File: config.mk
export PLATFORM = asap7
export DESIGN_NAME = screen_sequencer
export DESIGN_NICKNAME = d
export VERILOG_FILES = /design/src/rtl/screen_pkg.sv /design/src/rtl/screen_sequencer_button_edge_sync.sv /design/src/rtl/screen_sequencer.sv
export SDC_FILE = /design/constraint.sdc
export NUM_CORES = 1
export LEC_CHECK = 0
export ABC_AREA = 1
export BUFFER_PORTS_ARGS = -buffer_cell BUFx2_ASAP7_75t_R
export CAP_MARGIN = 20
export CORE_AREA = 1.5 1.5 8.9 16.4
export CORNER = BC
export DETAILED_ROUTE_END_ITERATION = 12
export DIE_AREA = 0 0 10.4 17.9
export GPL_ROUTABILITY_DRIVEN = 0
export GPL_TIMING_DRIVEN = 0
export SYNTH_ARGS = -nofsm -noshare
export SYNTH_HDL_FRONTEND = slang
export SYNTH_HIERARCHICAL = 1
export SYNTH_MINIMUM_KEEP_SIZE = 0
export SYNTH_SLANG_ARGS = --single-unit
File: constraint.sdc
# times in ps, capacitances in fF
create_clock -name vga_clock -period 220 [get_ports vga_clock]
set_input_delay 44 -clock vga_clock [delete_from_list [all_inputs] [get_ports vga_clock]]
set_output_delay 44 -clock vga_clock [all_outputs]
set_load 5 [all_outputs]
File: src/rtl/screen_pkg.sv
// Shared definitions for the VGA scene path.
//   scene_t  : scene encoding driven on screen_sequencer.scene
//   rgb12_t  : 12-bit {r,g,b} pixel as produced by every drawer
//   BDR..TKN : tile codes shared between the drawers and the sequencer
//   max_int  : elaboration-time helper for sizing counters
package screen_pkg;

    typedef enum logic [2:0] {
        TITLE     = 3'd0,
        PLAYING   = 3'd1,
        DYING     = 3'd2,
        GAME_OVER = 3'd3,
        WIN       = 3'd4
    } scene_t;

    typedef struct packed {
        logic [3:0] r;
        logic [3:0] g;
        logic [3:0] b;
    } rgb12_t;

    localparam logic [2:0] BDR = 3'd0;
    localparam logic [2:0] SKY = 3'd1;
    localparam logic [2:0] BLK = 3'd2;
    localparam logic [2:0] GND = 3'd3;
    localparam logic [2:0] TKN = 3'd4;

    function automatic int max_int(input int a, input int b);
        return (a > b) ? a : b;
    endfunction

endpackage

File: src/rtl/screen_sequencer_button_edge_sync.sv
// Two-flop synchroniser for a raw asynchronous button followed by a
// registered rising-edge detector.
//   clk    : destination clock
//   rst    : asynchronous active-high reset
//   button : raw button level, active-high
//   pulse  : one-cycle pulse, three clocks after the button rises
module button_edge_sync (
    input  logic clk,
    input  logic rst,
    input  logic button,
    output logic pulse
);

    logic meta;
    logic stable;
    logic stable_d;

    always_ff @(posedge clk or posedge rst) begin
        if (rst) begin
            meta     <= 1'b0;
            stable   <= 1'b0;
            stable_d <= 1'b0;
            pulse    <= 1'b0;
        end else begin
            meta     <= button;
            stable   <= meta;
            stable_d <= stable;
            pulse    <= stable & ~stable_d;
        end
    end

endmodule

File: src/rtl/screen_sequencer.sv
// Scene controller for the VGA path: picks which drawer owns the pixel
// output, tracks lives and issues gameplay restart pulses. Scene changes
// happen only on frame_tick, so every frame is drawn by a single scene.
//   vga_clock, reset          : pixel clock, async active-high reset
//   row, column               : scan position from the timing generator
//   display_enable            : high in the visible area
//   jump_button               : raw button, active-high
//   mario_dead, level_done    : level flags from gameplay logic
//   title/play/over/win_rgb   : drawer pixels {r,g,b}
//   vga_red/green/blue        : registered muxed pixel
//   scene, lives              : current scene and remaining lives
//   play_restart              : one-cycle gameplay world reset
//   frame_tick                : one-cycle pulse at start of vertical blanking
module screen_sequencer
    import screen_pkg::*;
#(
    parameter int SCREEN_WIDTH  = 640,
    parameter int SCREEN_HEIGHT = 480,
    parameter int START_LIVES   = 3,
    parameter int DEATH_FRAMES  = 120,
    parameter int OVER_FRAMES   = 300
) (
    input  logic        vga_clock,
    input  logic        reset,
    input  logic [31:0] row,
    input  logic [31:0] column,
    input  logic        display_enable,
    input  logic        jump_button,
    input  logic        mario_dead,
    input  logic        level_done,
    input  logic [11:0] title_rgb,
    input  logic [11:0] play_rgb,
    input  logic [11:0] over_rgb,
    input  logic [11:0] win_rgb,
    output logic [3:0]  vga_red,
    output logic [3:0]  vga_green,
    output logic [3:0]  vga_blue,
    output scene_t      scene,
    output logic [2:0]  lives,
    output logic        play_restart,
    output logic        frame_tick
);

    localparam int TW = $clog2(max_int(DEATH_FRAMES, OVER_FRAMES) + 1);
    localparam logic [TW-1:0] DEATH_LAST  = TW'(DEATH_FRAMES - 1);
    localparam logic [TW-1:0] OVER_LAST   = TW'(OVER_FRAMES);
    localparam logic [2:0]    LIVES_START = 3'(START_LIVES);

    if (SCREEN_WIDTH < 1 || SCREEN_HEIGHT < 1 || START_LIVES < 1 || START_LIVES > 7
        || DEATH_FRAMES < 1 || OVER_FRAMES < 1) begin : g_bad_params
        $error("screen_sequencer: parameter out of range");
    end

    logic          btn_pulse;
    logic          btn_pending;
    logic          at_blank_start;
    logic          at_blank_start_d;
    logic [TW-1:0] timer;
    logic          de_d;
    rgb12_t        pixel;

    button_edge_sync u_jump (
        .clk    (vga_clock),
        .rst    (reset),
        .button (jump_button),
        .pulse  (btn_pulse)
    );

    always_comb begin
        at_blank_start = (row == 32'(SCREEN_HEIGHT)) && (column == '0);
    end

    always_ff @(posedge vga_clock or posedge reset) begin
        if (reset) begin
            at_blank_start_d <= 1'b0;
            frame_tick       <= 1'b0;
            scene            <= TITLE;
            lives            <= LIVES_START;
            timer            <= '0;
            btn_pending      <= 1'b0;
            play_restart     <= 1'b0;
        end else begin
            at_blank_start_d <= at_blank_start;
            // Edge of the position compare: a generator that dwells on the
            // blanking start still yields a single tick.
            frame_tick       <= at_blank_start && !at_blank_start_d;
            play_restart     <= 1'b0;

            if (frame_tick) begin
                // Each tick consumes any pending press; a press arriving on
                // the tick itself is carried to the next frame unless the
                // scene changes below.
                btn_pending <= btn_pulse;
                unique case (scene)
                    TITLE: begin
                        if (btn_pending) begin
                            scene        <= PLAYING;
                            lives        <= LIVES_START;
                            play_restart <= 1'b1;
                            btn_pending  <= 1'b0;
                        end
                    end
                    PLAYING: begin
                        if (mario_dead) begin
                            scene       <= DYING;
                            timer       <= '0;
                            btn_pending <= 1'b0;
                        end else if (level_done) begin
                            scene       <= WIN;
                            timer       <= '0;
                            btn_pending <= 1'b0;
                        end
                    end
                    DYING: begin
                        if (timer == DEATH_LAST) begin
                            timer       <= '0;
                            btn_pending <= 1'b0;
                            if (lives <= 3'd1) begin
                                lives <= '0;
                                scene <= GAME_OVER;
                            end else begin
                                lives        <= lives - 3'd1;
                                scene        <= PLAYING;
                                play_restart <= 1'b1;
                            end
                        end else begin
                            timer <= timer + 1'b1;
                        end
                    end
                    GAME_OVER, WIN: begin
                        if (timer == OVER_LAST) begin
                            if (btn_pending) begin
                                scene       <= TITLE;
                                btn_pending <= 1'b0;
                            end
                        end else begin
                            timer <= timer + 1'b1;
                        end
                    end
                    default: begin
                        scene       <= TITLE;
                        btn_pending <= 1'b0;
                    end
                endcase
            end else if (btn_pulse) begin
                btn_pending <= 1'b1;
            end
        end
    end

    always_comb begin
        unique case (scene)
            TITLE:          pixel = title_rgb;
            PLAYING, DYING: pixel = play_rgb;
            GAME_OVER:      pixel = over_rgb;
            WIN:            pixel = win_rgb;
            default:        pixel = '0;
        endcase
    end

    always_ff @(posedge vga_clock or posedge reset) begin
        if (reset) begin
            de_d      <= 1'b0;
            vga_red   <= '0;
            vga_green <= '0;
            vga_blue  <= '0;
        end else begin
            de_d <= display_enable;
            if (de_d) begin
                vga_red   <= pixel.r;
                vga_green <= pixel.g;
                vga_blue  <= pixel.b;
            end else begin
                vga_red   <= '0;
                vga_green <= '0;
                vga_blue  <= '0;
            end
        end
    end

endmodule

File: asap7_excerpts/config.mk
# Some lines of asap7/config.mk
# A value set with ?= is a default, which the design's own settings replace.
export DONT_USE_CELLS          = *x1p*_ASAP7* *xp*_ASAP7*
export DONT_USE_CELLS          += SDF* ICG*
export MIN_ROUTING_LAYER       ?= M2
export MIN_CLK_ROUTING_LAYER   ?= M4
export MAX_ROUTING_LAYER       ?= M7
File: asap7_excerpts/tech.lef
# Some lines of asap7/lef/asap7_tech_1x_201209.lef
LAYER M2
  TYPE ROUTING ;
  DIRECTION HORIZONTAL ;
  WIDTH 0.018 ;
  PITCH 0.045 0.036 ;
END M2
LAYER M3
  TYPE ROUTING ;
  DIRECTION VERTICAL ;
  PITCH 0.036 ;
  WIDTH 0.018 ;
END M3
LAYER M4
  TYPE ROUTING ;
  DIRECTION HORIZONTAL ;
  PITCH 0.048 ;
  WIDTH 0.024 ;
END M4
LAYER M5
  TYPE ROUTING ;
  DIRECTION VERTICAL ;
  PITCH 0.048 ;
  WIDTH 0.024 ;
END M5
LAYER M6
  TYPE ROUTING ;
  DIRECTION HORIZONTAL ;
  PITCH 0.064 ;
  WIDTH 0.032 ;
END M6
LAYER M7
  TYPE ROUTING ;
  DIRECTION VERTICAL ;
  PITCH 0.064 ;
  WIDTH 0.032 ;
  TYPE ROUTING ;
  DIRECTION VERTICAL ;
END M7
# Some lines of asap7/lef/asap7sc7p5t_28_R_1x_220121a.lef
SITE asap7sc7p5t
  CLASS CORE ;
  SIZE 0.054 BY 0.270 ;
END asap7sc7p5t
File: asap7_excerpts/setRC.tcl
# Some lines of asap7/setRC.tcl
# Resistance in kohm and capacitance in fF, per um of wire. Final timing uses extracted values instead.
set_layer_rc -layer M2 -resistance 4.62311E-02 -capacitance 1.84542E-01
set_layer_rc -layer M3 -resistance 3.63251E-02 -capacitance 1.53955E-01
set_layer_rc -layer M4 -resistance 2.03083E-02 -capacitance 1.89434E-01
set_layer_rc -layer M5 -resistance 1.93005E-02 -capacitance 1.71593E-01
set_layer_rc -layer M6 -resistance 1.18619E-02 -capacitance 1.76146E-01
set_layer_rc -layer M7 -resistance 1.25311E-02 -capacitance 1.47030E-01
set_wire_rc -signal -resistance 3.23151E-02 -capacitance 1.73323E-01
set_wire_rc -clock -resistance 5.13971E-02 -capacitance 1.44549E-01
File: asap7_excerpts/cells.lib
/* Excerpt of the cell library that the flow read, with its values unchanged. It holds, for a
   selection of cell families, the type with the most instances after synthesis of the first run. It
   also covers part of the worst setup path after layout of the first run. Some of that path's arcs
   have their delay table, in full. The other tables are samples, cut to their first index points.
   All files have the units and conditions of the first. Other cells, attributes and tables are
   omitted. */
/* asap7/lib/NLDM/asap7sc7p5t_AO_RVT_FF_nldm_211120.lib.gz */
library (asap7sc7p5t_AO_RVT_FF_nldm_211120) {
  delay_model : table_lookup;
  capacitive_load_unit (1,ff);
  leakage_power_unit : "1pW";
  time_unit : "1ps";
  voltage_unit : "1V";
  input_threshold_pct_fall : 50;
  input_threshold_pct_rise : 50;
  nom_temperature : 0;
  nom_voltage : 0.77;
  output_threshold_pct_fall : 50;
  output_threshold_pct_rise : 50;
  slew_lower_threshold_pct_fall : 10;
  slew_lower_threshold_pct_rise : 10;
  slew_upper_threshold_pct_fall : 90;
  slew_upper_threshold_pct_rise : 90;
  operating_conditions (PVT_0P77V_0C) {
    process : 1;
    temperature : 0;
    voltage : 0.77;
  }
  cell (AOI22x1_ASAP7_75t_R) {
    area : 0.1458;
    leakage_power () {
      value : 122.703;
    }
    pin (Y) {
      direction : output;
      function : "(!A1 * !B1) + (!A1 * !B2) + (!A2 * !B1) + (!A2 * !B2)";
    }
    pin (A1) {
      direction : input;
      capacitance : 1.19891;
    }
    pin (A2) {
      direction : input;
      capacitance : 1.33496;
    }
    pin (B1) {
      direction : input;
      capacitance : 1.10319;
    }
    pin (B2) {
      direction : input;
      capacitance : 1.24856;
    }
  }
}
/* asap7/lib/NLDM/asap7sc7p5t_INVBUF_RVT_FF_nldm_220122.lib.gz */
library (asap7sc7p5t_INVBUF_RVT_FF_nldm_211120) {
  lu_table_template (delay_template_7x7_x1) {
    variable_1 : input_net_transition;
    variable_2 : total_output_net_capacitance;
  }
  cell (BUFx6f_ASAP7_75t_R) {
    area : 0.1458;
    pin (Y) {
      direction : output;
      function : "A";
      timing () {
        related_pin : "A";
        timing_sense : positive_unate;
        timing_type : combinational;
        cell_fall (delay_template_7x7_x1) {
          index_1 ("5, 10, 20, 40, 80, 160, 320");
          index_2 ("2.88, 5.76, 11.52, 23.04, 46.08, 92.16, 184.32");
          values ( \
            "11.6621, 13.293, 16.0337, 20.8956, 30.1405, 48.369, 84.7359", \
            "13.3651, 14.9841, 17.745, 22.5971, 31.841, 50.0699, 86.4332", \
            "16.4406, 18.0847, 20.795, 25.6444, 34.9128, 53.1437, 89.5148", \
            "20.8547, 22.59, 25.426, 30.38, 39.6808, 57.9089, 94.2168", \
            "27.0463, 28.9333, 31.9833, 37.1106, 46.4456, 64.7215, 101.006", \
            "35.7222, 37.8226, 41.1084, 46.4533, 55.8543, 74.0139, 110.301", \
            "48.2373, 50.5824, 54.2681, 60.1279, 69.7688, 87.9994, 124.265" \
          );
        }
      }
    }
    pin (A) {
      direction : input;
      capacitance : 1.33316;
    }
  }
  cell (INVx1_ASAP7_75t_R) {
    area : 0.04374;
    leakage_power () {
      value : 32.6162;
    }
    pin (Y) {
      direction : output;
      function : "!A";
    }
    pin (A) {
      direction : input;
      capacitance : 0.683716;
    }
  }
}
/* asap7/lib/NLDM/asap7sc7p5t_OA_RVT_FF_nldm_211120.lib.gz */
library (asap7sc7p5t_OA_RVT_FF_nldm_211120) {
  cell (OAI21x1_ASAP7_75t_R) {
    area : 0.11664;
    leakage_power () {
      value : 91.5746;
    }
    pin (Y) {
      direction : output;
      function : "(!A1 * !A2) + (!B)";
    }
    pin (A1) {
      direction : input;
      capacitance : 1.23921;
    }
    pin (A2) {
      direction : input;
      capacitance : 1.07892;
    }
    pin (B) {
      direction : input;
      capacitance : 1.37889;
    }
  }
}
/* asap7/lib/NLDM/asap7sc7p5t_SEQ_RVT_FF_nldm_220123.lib */
library (asap7sc7p5t_SEQ_RVT_FF_nldm_220123) {
  lu_table_template (delay_template_7x7) {
    variable_1 : input_net_transition;
    variable_2 : total_output_net_capacitance;
  }
  power_lut_template (passive_power_template_7x1) {
    variable_1 : input_transition_time;
  }
  cell (DFFASRHQNx1_ASAP7_75t_R) {
    area : 0.37908;
    leakage_power () {
      value : 190.671;
    }
    pin (QN) {
      direction : output;
      function : "IQN";
      timing () {
        related_pin : "CLK";
        timing_sense : non_unate;
        timing_type : rising_edge;
        cell_fall (delay_template_7x7) {
          index_1 ("5, 10, 20, 40, 80, 160, 320");
          index_2 ("0.72, 1.44, 2.88, 5.76, 11.52, 23.04, 46.08");
          values ( \
            "36.5224, 40.4407, 46.7566, 56.3899, 71.9257, 99.6584, 153.253", \
            "38.0546, 41.9779, 48.2945, 57.9249, 73.4601, 101.169, 154.744", \
            "40.8568, 44.7739, 51.0991, 60.73, 76.2625, 103.966, 157.508", \
            "45.0069, 48.9207, 55.2367, 64.8754, 80.4174, 108.155, 161.747", \
            "50.5199, 54.4289, 60.7485, 70.3828, 85.9414, 113.695, 167.257", \
            "57.7569, 61.6462, 67.9493, 77.5765, 93.1119, 120.851, 174.49", \
            "66.8251, 70.6945, 76.9778, 86.5942, 102.135, 129.85, 183.41" \
          );
        }
      }
    }
    pin (CLK) {
      direction : input;
      capacitance : 0.503152;
      internal_power () {
        when : "(!D * !RESETN * !SETN * !QN)";
        rise_power (passive_power_template_7x1) {
          index_1 ("5, 10, 20");
          values ( \
            "0.3345, 0.32966, 0.324972" \
          );
        }
      }
    }
    pin (D) {
      direction : input;
      capacitance : 0.623429;
    }
    pin (RESETN) {
      direction : input;
      capacitance : 0.802909;
    }
    pin (SETN) {
      direction : input;
      capacitance : 1.16446;
    }
    ff (IQN,IQNN) {
      clear : "!SETN";
      clocked_on : "CLK";
      next_state : "!D";
      preset : "!RESETN";
    }
  }
}
# --- The excerpt's cells in the synthesized netlist of the first run ---
synth_cell_usage:
  columns: ["lib_cell", "n", "total_area_um2"]
  rows:
  - ["INVx1", 44, 1.925]
  - ["DFFASRHQNx1", 36, 13.647]
  - ["OAI21x1", 26, 3.033]
  - ["AOI22x1", 24, 3.499]
  - ["BUFx6f", 3, 0.437]
  - ["types not in the excerpt (25)", 142, 14.711]
  - ["all cells", 275, 37.252]

# --- Worst setup path after layout of the first run, arc by arc ---
# Extracted parasitics: loads include the wires, and delays are computed at the effective capacitance, not at the whole load.
layout_launch:
  path_type: "register to register"
  launch_clk_at_ps: 40.3
layout_path_arcs:
  columns: ["lib_cell", "arc", "edges", "wire_delay_in_ps", "input_slew_ps", "fanout", "load_fF", "arc_delay_ps", "t_out_ps"]
  rows:
  - ["DFFASRHQNx1", "CLK to QN", "rise to fall", 0.0, 15.1, 4, 7.02, 62.3, 102.6]
  - ["NAND2x2", "A to Y", "fall to rise", 0.9, 48.4, 2, 4.22, 23.5, 127.0]
  - ["NOR3x2", "A to Y", "rise to fall", 0.3, 26.7, 3, 4.14, 15.7, 143.0]
  - ["AOI21x1", "A2 to Y", "fall to rise", 0.5, 19.8, 2, 3.78, 19.0, 162.4]
  - ["INVx4", "A to Y", "rise to fall", 0.1, 33.8, 10, 13.54, 17.7, 180.3]
  - ["AO21x1", "B to Y", "fall to fall", 1.9, 26.7, 1, 1.36, 21.2, 203.4]
  - ["BUFx6f", "A to Y", "fall to fall", 0.1, 10.6, 9, 13.02, 17.9, 221.4]
  - ["OAI21x1", "A1 to Y", "fall to rise", 1.9, 16.4, 1, 0.87, 11.2, 234.4]
layout_path_end:
  arrival_time_ps: 234.6
  required_ps: 247.9
  slack_ps: 13.3

==> run summary, run 1 <==
CP max stage delay -> 62 ps
Max Clk Rate -> 4840 MHz
layout overhead on the synthesized area -> 41.9%
router iterations before antenna repair -> 4
fin crit share -> 94.0%
clock latency on the worst-skew pair -> 41 ps
Async S/R FF share, synth -> 100%
final hold vios -> 0
clock tree sinks -> 36
Avg Cell Area, Syn -> 0.135 um2
final hold slack -> 2.84 ps
DR WL/cell -> 1.85 um
Post-DP HPWL -> 923 um
Max FO, Critical Path -> 10
Worst EP required -> 248 ps
DRT iter0 DRCs -> 23
final setup fails -> 0
vias after detailed routing -> 3,095
vias per inst -> 5.49
R2R setup slack -> 13 ps
final std cells w/o fill -> 564
Post CTS Setup Buffer Count -> 0
Critical Path Source Type -> register
worst-margin pin slew -> 216 ps
CP Capture Type -> register
total global-route track usage -> 6.81%
Final ANT Viol Nets -> 0
diode count -> 0
Worst Clk Skew -> 2.34 ps
pre-CTS setup slack -> 14.2 ps
port buffer count -> 137
predominant post-synthesis flop cell -> DFFASRHQNx1
vias in the first global route -> 3,144
Final min period -> 207 ps
Critical Path AT -> 235 ps
M2 WL -> 282 um
total CTS buffers -> 5
Post-Syn Area -> 37.3 um2
setup TNS -> 0 ps
Remaining DRCs -> 0
CP Cell Sequence -> NAND2x2, NOR3x2, AOI21x1, INVx4, AO21x1, BUFx6f, OAI21x1
TritonCTS clock tree -> done
initial core utilization -> 34.8%
Clock Tree Buf Depth -> 2
Max Used Layer -> M5
Root Buffer -> BUFx4
CORE AREA -> 107 um2
Mapped Cells -> 275
routed wire length -> 1040 um
Worst-path clk slew -> 15 ps
Max-slew headroom -> 32.4%
Pins Over Slew Limit -> 0
WS Path Type -> register to register
PwrDens -> 9180 mW/mm2
Min-Delay Path Class -> input pin to asynchronous set/reset pin
crit path max-delay cell type -> DFFASRHQNx1
Worst R2R End -> timer[2]
H-tree levels -> 2
die area -> 186 um2
Leakage -> 27.5 nW
Rows -> 54
maxcap violations -> 0
ratio of cells with drive above 1 in the final layout -> 42.1%
outcome -> finished, final reports clean
reg2reg start -> scene[1]
register bit total from synthesis -> 36
first-pass GRT wire length -> 1610 um
WL M3 -> 541 um
sequential share of the synthesized area -> 36.6%
nets@finish -> 573
Final WS setup -> 13.3 ps
largest net degree at the start of global routing -> 33
synth warn -> 33
distinct cell type count after synthesis -> 30
unrepaired setup endpoints after global routing -> no
Die H -> 17.9 um
Inst Count DP -> 554
Die Span X -> 10.4 um
final core occ -> 49.4%
M4 wire len -> 162 um
R2R depth -> 7
grt ovf -> 0
num ports -> 138
Resize count post-CTS -> 0
VDD IR max -> 3.16 mV
worst max path at each step:
stage / slack (ps) / from / depth (start not counted) / endpoint
finish: 13 / scene[1] / 7 / timer[2]
global placement: 15 / scene[1] / 6 / timer[8]
global route: 5 / scene[1] / 6 / timer[8]
floorplan: 27 / scene[1] / 6 / timer[8]
detailed placement: 14 / scene[1] / 6 / timer[8]
CTS: 12 / scene[1] / 6 / timer[8]
worst max-delay path: cells and delay by family, from the launching register on:
kind / cells / cell delay, ps
AO/OA/AOI/OAI: 3 / 51
buffers and inverters: 2 / 36
flip-flops: 1 / 62
AND/OR/NAND/NOR: 2 / 39
cells in the mapped netlist, drive strengths merged (7+ instances only):
master	n	area share (%)
INV	52	6.7
DFFASRHQN	36	37
NAND2	26	6.7
OAI21	26	8.1
NOR2	25	6.2
AOI22	24	9.4
AOI21	18	5.6
OR4	15	4.1
AND2	9	2.1
BUF	9	2.4
AO21	7	1.6
layout by cell type (no fill, tap or decap):
cell type / n
AND2x2: 9
INVx2: 5
NAND2x1: 22
INVx5: 1
BUFx6f: 3
OA21x2: 4
NOR2x2: 2
AND4x1: 1
INVx1: 44
AND3x4: 1
AOI22x1: 24
NOR3x2: 1
INVx4: 1
NOR2x1: 23
NAND3x1: 6
BUFx3: 2
DFFASRHQNx1: 36
BUFx8: 1
BUFx2: 145
AOI21x1: 18
XOR2x2: 6
OR4x1: 15
BUFx4: 5
OA211x2: 1
AO21x1: 7
AND3x1: 3
AO22x1: 1
INVx3: 1
TIEHIx1: 36
NOR3x1: 2
OAI21x1: 26
NAND2x2: 4
metrics by stage:
stage	area [um2]	power, mW
final	52.9	0.485
after global routing	52.9	0.502
after CTS	52.9	0.489
after detailed placement	51.9	0.323
after global placement	51.9	0.322
after floorplan	38.7	0.261
report_power, final:
part           internal (mW)  total (mW)  switching, mW
registers              0.187       0.194        0.00704
clock network         0.0863       0.166         0.0798
logic                 0.0623       0.125         0.0627
sequential cells by signal, summed over array words and instances (netlist names):
| signal | flops |
|---|---|
| u_jump/stable | 1 |
| vga_green | 4 |
| timer | 9 |
| lives | 3 |
| de_d | 1 |
| scene | 3 |
| u_jump/pulse | 1 |
| u_jump/meta | 1 |
| btn_pending | 1 |
| frame_tick | 1 |
| play_restart | 1 |
| vga_red | 4 |
| vga_blue | 4 |
| u_jump/stable_d | 1 |
| at_blank_start_d | 1 |
layout make-up:
type | instances | area [um2]
Multi-Input combinational cell | 176 | 20.1
Tie cell | 36 | 1.57
Timing Repair Buffer | 139 | 10.1
Fill cell | 603 | 54.2
Sequential cell | 36 | 13.6
Inverter | 52 | 2.48
Buffer | 9 | 0.904
Clock buffer | 8 | 0.831
Tap cell | 108 | 3.15
cells by family (layout without fill, tap and decap cells):
logic type,count (synthesis),in the layout,synth area share [%]
AOI/OAI and AO/OA,81,81,26.6
xor gates and xnor gates,6,6,2.58
buffers and inverters,61,208,9.08
DFF,36,36,36.6
other,2,36,0.235
and+or+nand+nor,89,89,24.9
what timing repair did:
item | CTS | global route
hold buffers | 2 | 0
endpoints found under the setup margin | 0 | 0
hold endpoints to repair | 2 | 0
metal layers:
metal	GRT usage, %	vias to the layer above
M1	-	1236
M2	9.85	1600
M3	14.9	208
M4	5.49	51
M5	2.99	0
M6	0	0
M7	0	-
No activity file was read; power rests on OpenSTA's default activity.
==> run 2, diff against run 1 <==
--- a/config.mk
+++ b/config.mk
@@ -10,12 +10,11 @@
 export CAP_MARGIN = 20
 export CORE_AREA = 1.5 1.5 8.9 16.4
 export CORNER = BC
+export CTS_BUF_LIST = BUFx8_ASAP7_75t_R
 export DETAILED_ROUTE_END_ITERATION = 12
 export DIE_AREA = 0 0 10.4 17.9
 export GPL_ROUTABILITY_DRIVEN = 0
 export GPL_TIMING_DRIVEN = 0
 export SYNTH_ARGS = -nofsm -noshare
 export SYNTH_HDL_FRONTEND = slang
-export SYNTH_HIERARCHICAL = 1
-export SYNTH_MINIMUM_KEEP_SIZE = 0
 export SYNTH_SLANG_ARGS = --single-unit
==> constraint.sdc (replaced) <==
# times in ps, capacitances in fF
create_clock -name vga_clock -period 210 [get_ports vga_clock]
set_input_delay 42 -clock vga_clock [delete_from_list [all_inputs] [get_ports vga_clock]]
set_output_delay 42 -clock vga_clock [all_outputs]
set_load 5 [all_outputs]
==> run 2 against run 1 <==
  * Clock skew decreased by 0.086 ps
  * Register-to-register slack about the same
  * Non-clock buffer count unchanged
  * Synthesized cell count decreased by 1.5%
  * Setup slack improved by 0.59 ps
  * Die area unchanged
  * Combinational power increased by 5%
  * Sequential cell count unchanged
  * Final area increased by 0.61%
  * Clock power increased by 27%
==> run summary, run 2 <==
outcome -> finished, final reports clean
router iterations before antenna repair -> 4 (unchanged)
largest net degree at the start of global routing -> 20 (-39%)
Synth area leaders -> DFFASRHQNx1, AOI22x1, OAI21x1, AOI21x1, NOR2x1
initial core utilization -> 34.5% (-0.29 points)
vias in the first global route -> 3,163 (+0.60%)
Clock Tree Buf Depth -> 2 (unchanged)
clock latency on the worst-skew pair -> 37 ps (-4 ps)
Root Buffer -> BUFx8
Min-Delay Path Class -> input pin to register
sequential share of the synthesized area -> 36.9% (+0.30 points)
total global-route track usage -> 6.50% (-0.31 points)
worst-margin pin slew -> 127 ps (-88.8 ps)
die area -> 186 um2 (unchanged)
first-pass GRT wire length -> 1550 um (-3.5%)
Max Clk Rate -> 5100 MHz (+5.4%)
DR WL/cell -> 1.75 um (-5.7%)
unrepaired setup endpoints after global routing -> no
layout overhead on the synthesized area -> 43.9%
nets@finish -> 570 (-0.52%)
final std cells w/o fill -> 561 (-0.53%)
Worst EP required -> 233 ps (-15 ps)
vias after detailed routing -> 3,019 (-2.5%)
top-count cell post-synth -> INVx1
routed wire length -> 979 um (-6.2%)
Post-DP HPWL -> 890 um (-3.5%)
Final WS setup -> 13.9 ps (+0.586 ps)
Worst Clk Skew -> 2.26 ps (-0.0857 ps)
M4 wire len -> 139 um (-14%)
final instance area -> 53.2 um2 (+0.61%)
WL M3 -> 490 um (-9.4%)
M2 WL -> 262 um (-7.1%)
num ports -> 138 (unchanged)
setup TNS -> 0 ps (unchanged)
R2R depth -> 5 (-2)
fin crit share -> 93.4% (-0.57 points)
top cells by count, synth -> INVx1, DFFASRHQNx1, OAI21x1
Critical Path Source Type -> register
grt ovf -> 0 (unchanged)
CORE AREA -> 107 um2 (unchanged)
clock tree sinks -> 36 (unchanged)
Leakage -> 28.3 nW (+2.8%)
Critical Path AT -> 219 ps (-16 ps)
ratio of cells with drive above 1 in the final layout -> 42.2% (+0.058 points)
number of fill cells -> 589 (-2.3%)
final core occ -> 49.7% (+0.30 points)
area of placed instances -> 51.9 um2 (unchanged)
final hold slack -> 3.16 ps (+0.320 ps)
PwrDens -> 10,300 mW/mm2 (+12%)
Die H -> 17.9 um (unchanged)
Post-Syn Area -> 36.9 um2 (-0.82%)
most common cell after layout, fill and taps aside -> BUFx2
maxcap violations -> 0 (unchanged)
Pwr Total -> 0.545 mW (+12%)
WS Path Type -> register to register
pre-CTS setup slack -> 7.73 ps (-6.43 ps)
final hold vios -> 0 (unchanged)
Async S/R FF share, synth -> 100% (unchanged)
cell type with the largest total area after synthesis -> DFFASRHQNx1
Max FO, Critical Path -> 7 (-3)
CP Capture Type -> register
distinct cell type count after synthesis -> 29 (-3.3%)
vias per inst -> 5.38 (-1.9%)
diode count -> 0 (unchanged)
CTS Hold Bufs -> 0 (-2)
port buffer count -> 137 (unchanged)
synth warn -> 1 (-97%)
Pins Over Slew Limit -> 0 (unchanged)
TritonCTS clock tree -> done
hold-critical path depth -> 1
Die Span X -> 10.4 um (unchanged)
Worst-path clk slew -> 13 ps (-2 ps)
Remaining DRCs -> 0 (unchanged)
Final ANT Viol Nets -> 0 (unchanged)
Rows -> 54 (unchanged)
max reg flops -> 9 (unchanged)
total CTS buffers -> 5 (unchanged)
commonest non-fill, non-tap cells in the layout -> BUFx2, INVx1, DFFASRHQNx1, TIEHIx1, OAI21x1
Avg Cell Area, Syn -> 0.136 um2 (+0.64%)
predominant post-synthesis flop cell -> DFFASRHQNx1
Mapped Cells -> 271 (-1.5%)
Final min period -> 196 ps (-10.6 ps)
Max-slew headroom -> 60.2% (+28 points)
top cell type's share of synthesized area -> 36.9% (+0.30 points)
H-tree levels -> 2 (unchanged)
most flop-heavy register -> timer
final setup fails -> 0 (unchanged)
register bit total from synthesis -> 36 (unchanged)
VDD IR max -> 4.71 mV (+49%)
Inst Count DP -> 552 (-0.36%)
DRT iter0 DRCs -> 19 (-17%)
[run 2: critical path, stage by stage (launching register included)]
cell	delay (ps)
DFFASRHQNx1	55
NOR2x2	23
NAND3x1	20
OAI21x1	29
NAND2x2	30
OA21x2	23
[run 2: logic make-up (layout without fill, tap and decap cells)]
logic type / Yosys count / count (layout) / share of synthesized area, %
other: 1 / 36 / 0.118
and+or+nand+nor: 89 / 89 / 24.9
AOI/OAI and AO/OA: 81 / 81 / 26.7
xor gates and xnor gates: 6 / 6 / 2.60
buffers and inverters: 58 / 205 / 8.68
DFF: 36 / 36 / 36.9
[run 2: path summary, 6_finish.rpt]
kind	from	slack [ps]	end
worst max-delay path	timer[0]	14	lives[2]
worst min-delay path	display_enable	3	de_d
worst max register to register	timer[0]	14	lives[2]
worst min register to register	u_jump.meta	30	u_jump.stable
max in group asynchronous	reset	115	at_blank_start_d
min in group asynchronous	reset	33	vga_red[0]
[run 2: per-layer routing]
metal | GRT usage (%) | vias to the layer above | part of all wire (%)
M1 | - | 1230 | -
M2 | 9.73 | 1526 | 27
M3 | 14.1 | 193 | 50
M4 | 4.79 | 70 | 14
M5 | 3.22 | 0 | 9.0
M6 | 0 | 0 | 0
M7 | 0 | - | 0
[run 2: power breakdown]
part / internal, mW / switching (mW) / leakage [nW]
Clock: 0.115 / 0.0966 / 0.908
Combinational: 0.0665 / 0.0645 / 23.3
Sequential: 0.196 / 0.00717 / 4.10
[run 2: final cells by class]
cell class | instances | area (um2) | share of cell area, %
Multi-Input combinational cell | 176 | 20.1 | 37.8
Sequential cell | 36 | 13.6 | 25.7
Timing Repair Buffer | 139 | 10.4 | 19.6
Tap cell | 108 | 3.15 | 5.92
Inverter | 49 | 2.30 | 4.33
Tie cell | 36 | 1.57 | 2.96
Buffer | 9 | 0.904 | 1.70
Clock buffer | 5 | 0.875 | 1.65
Clock inverter | 3 | 0.219 | 0.411
[run 2: timing repair]
action                     CTS  global route
setup endpoints to repair    0             2
resized for setup            0             1
setup buffers                0             1
hold endpoints to repair     0             0
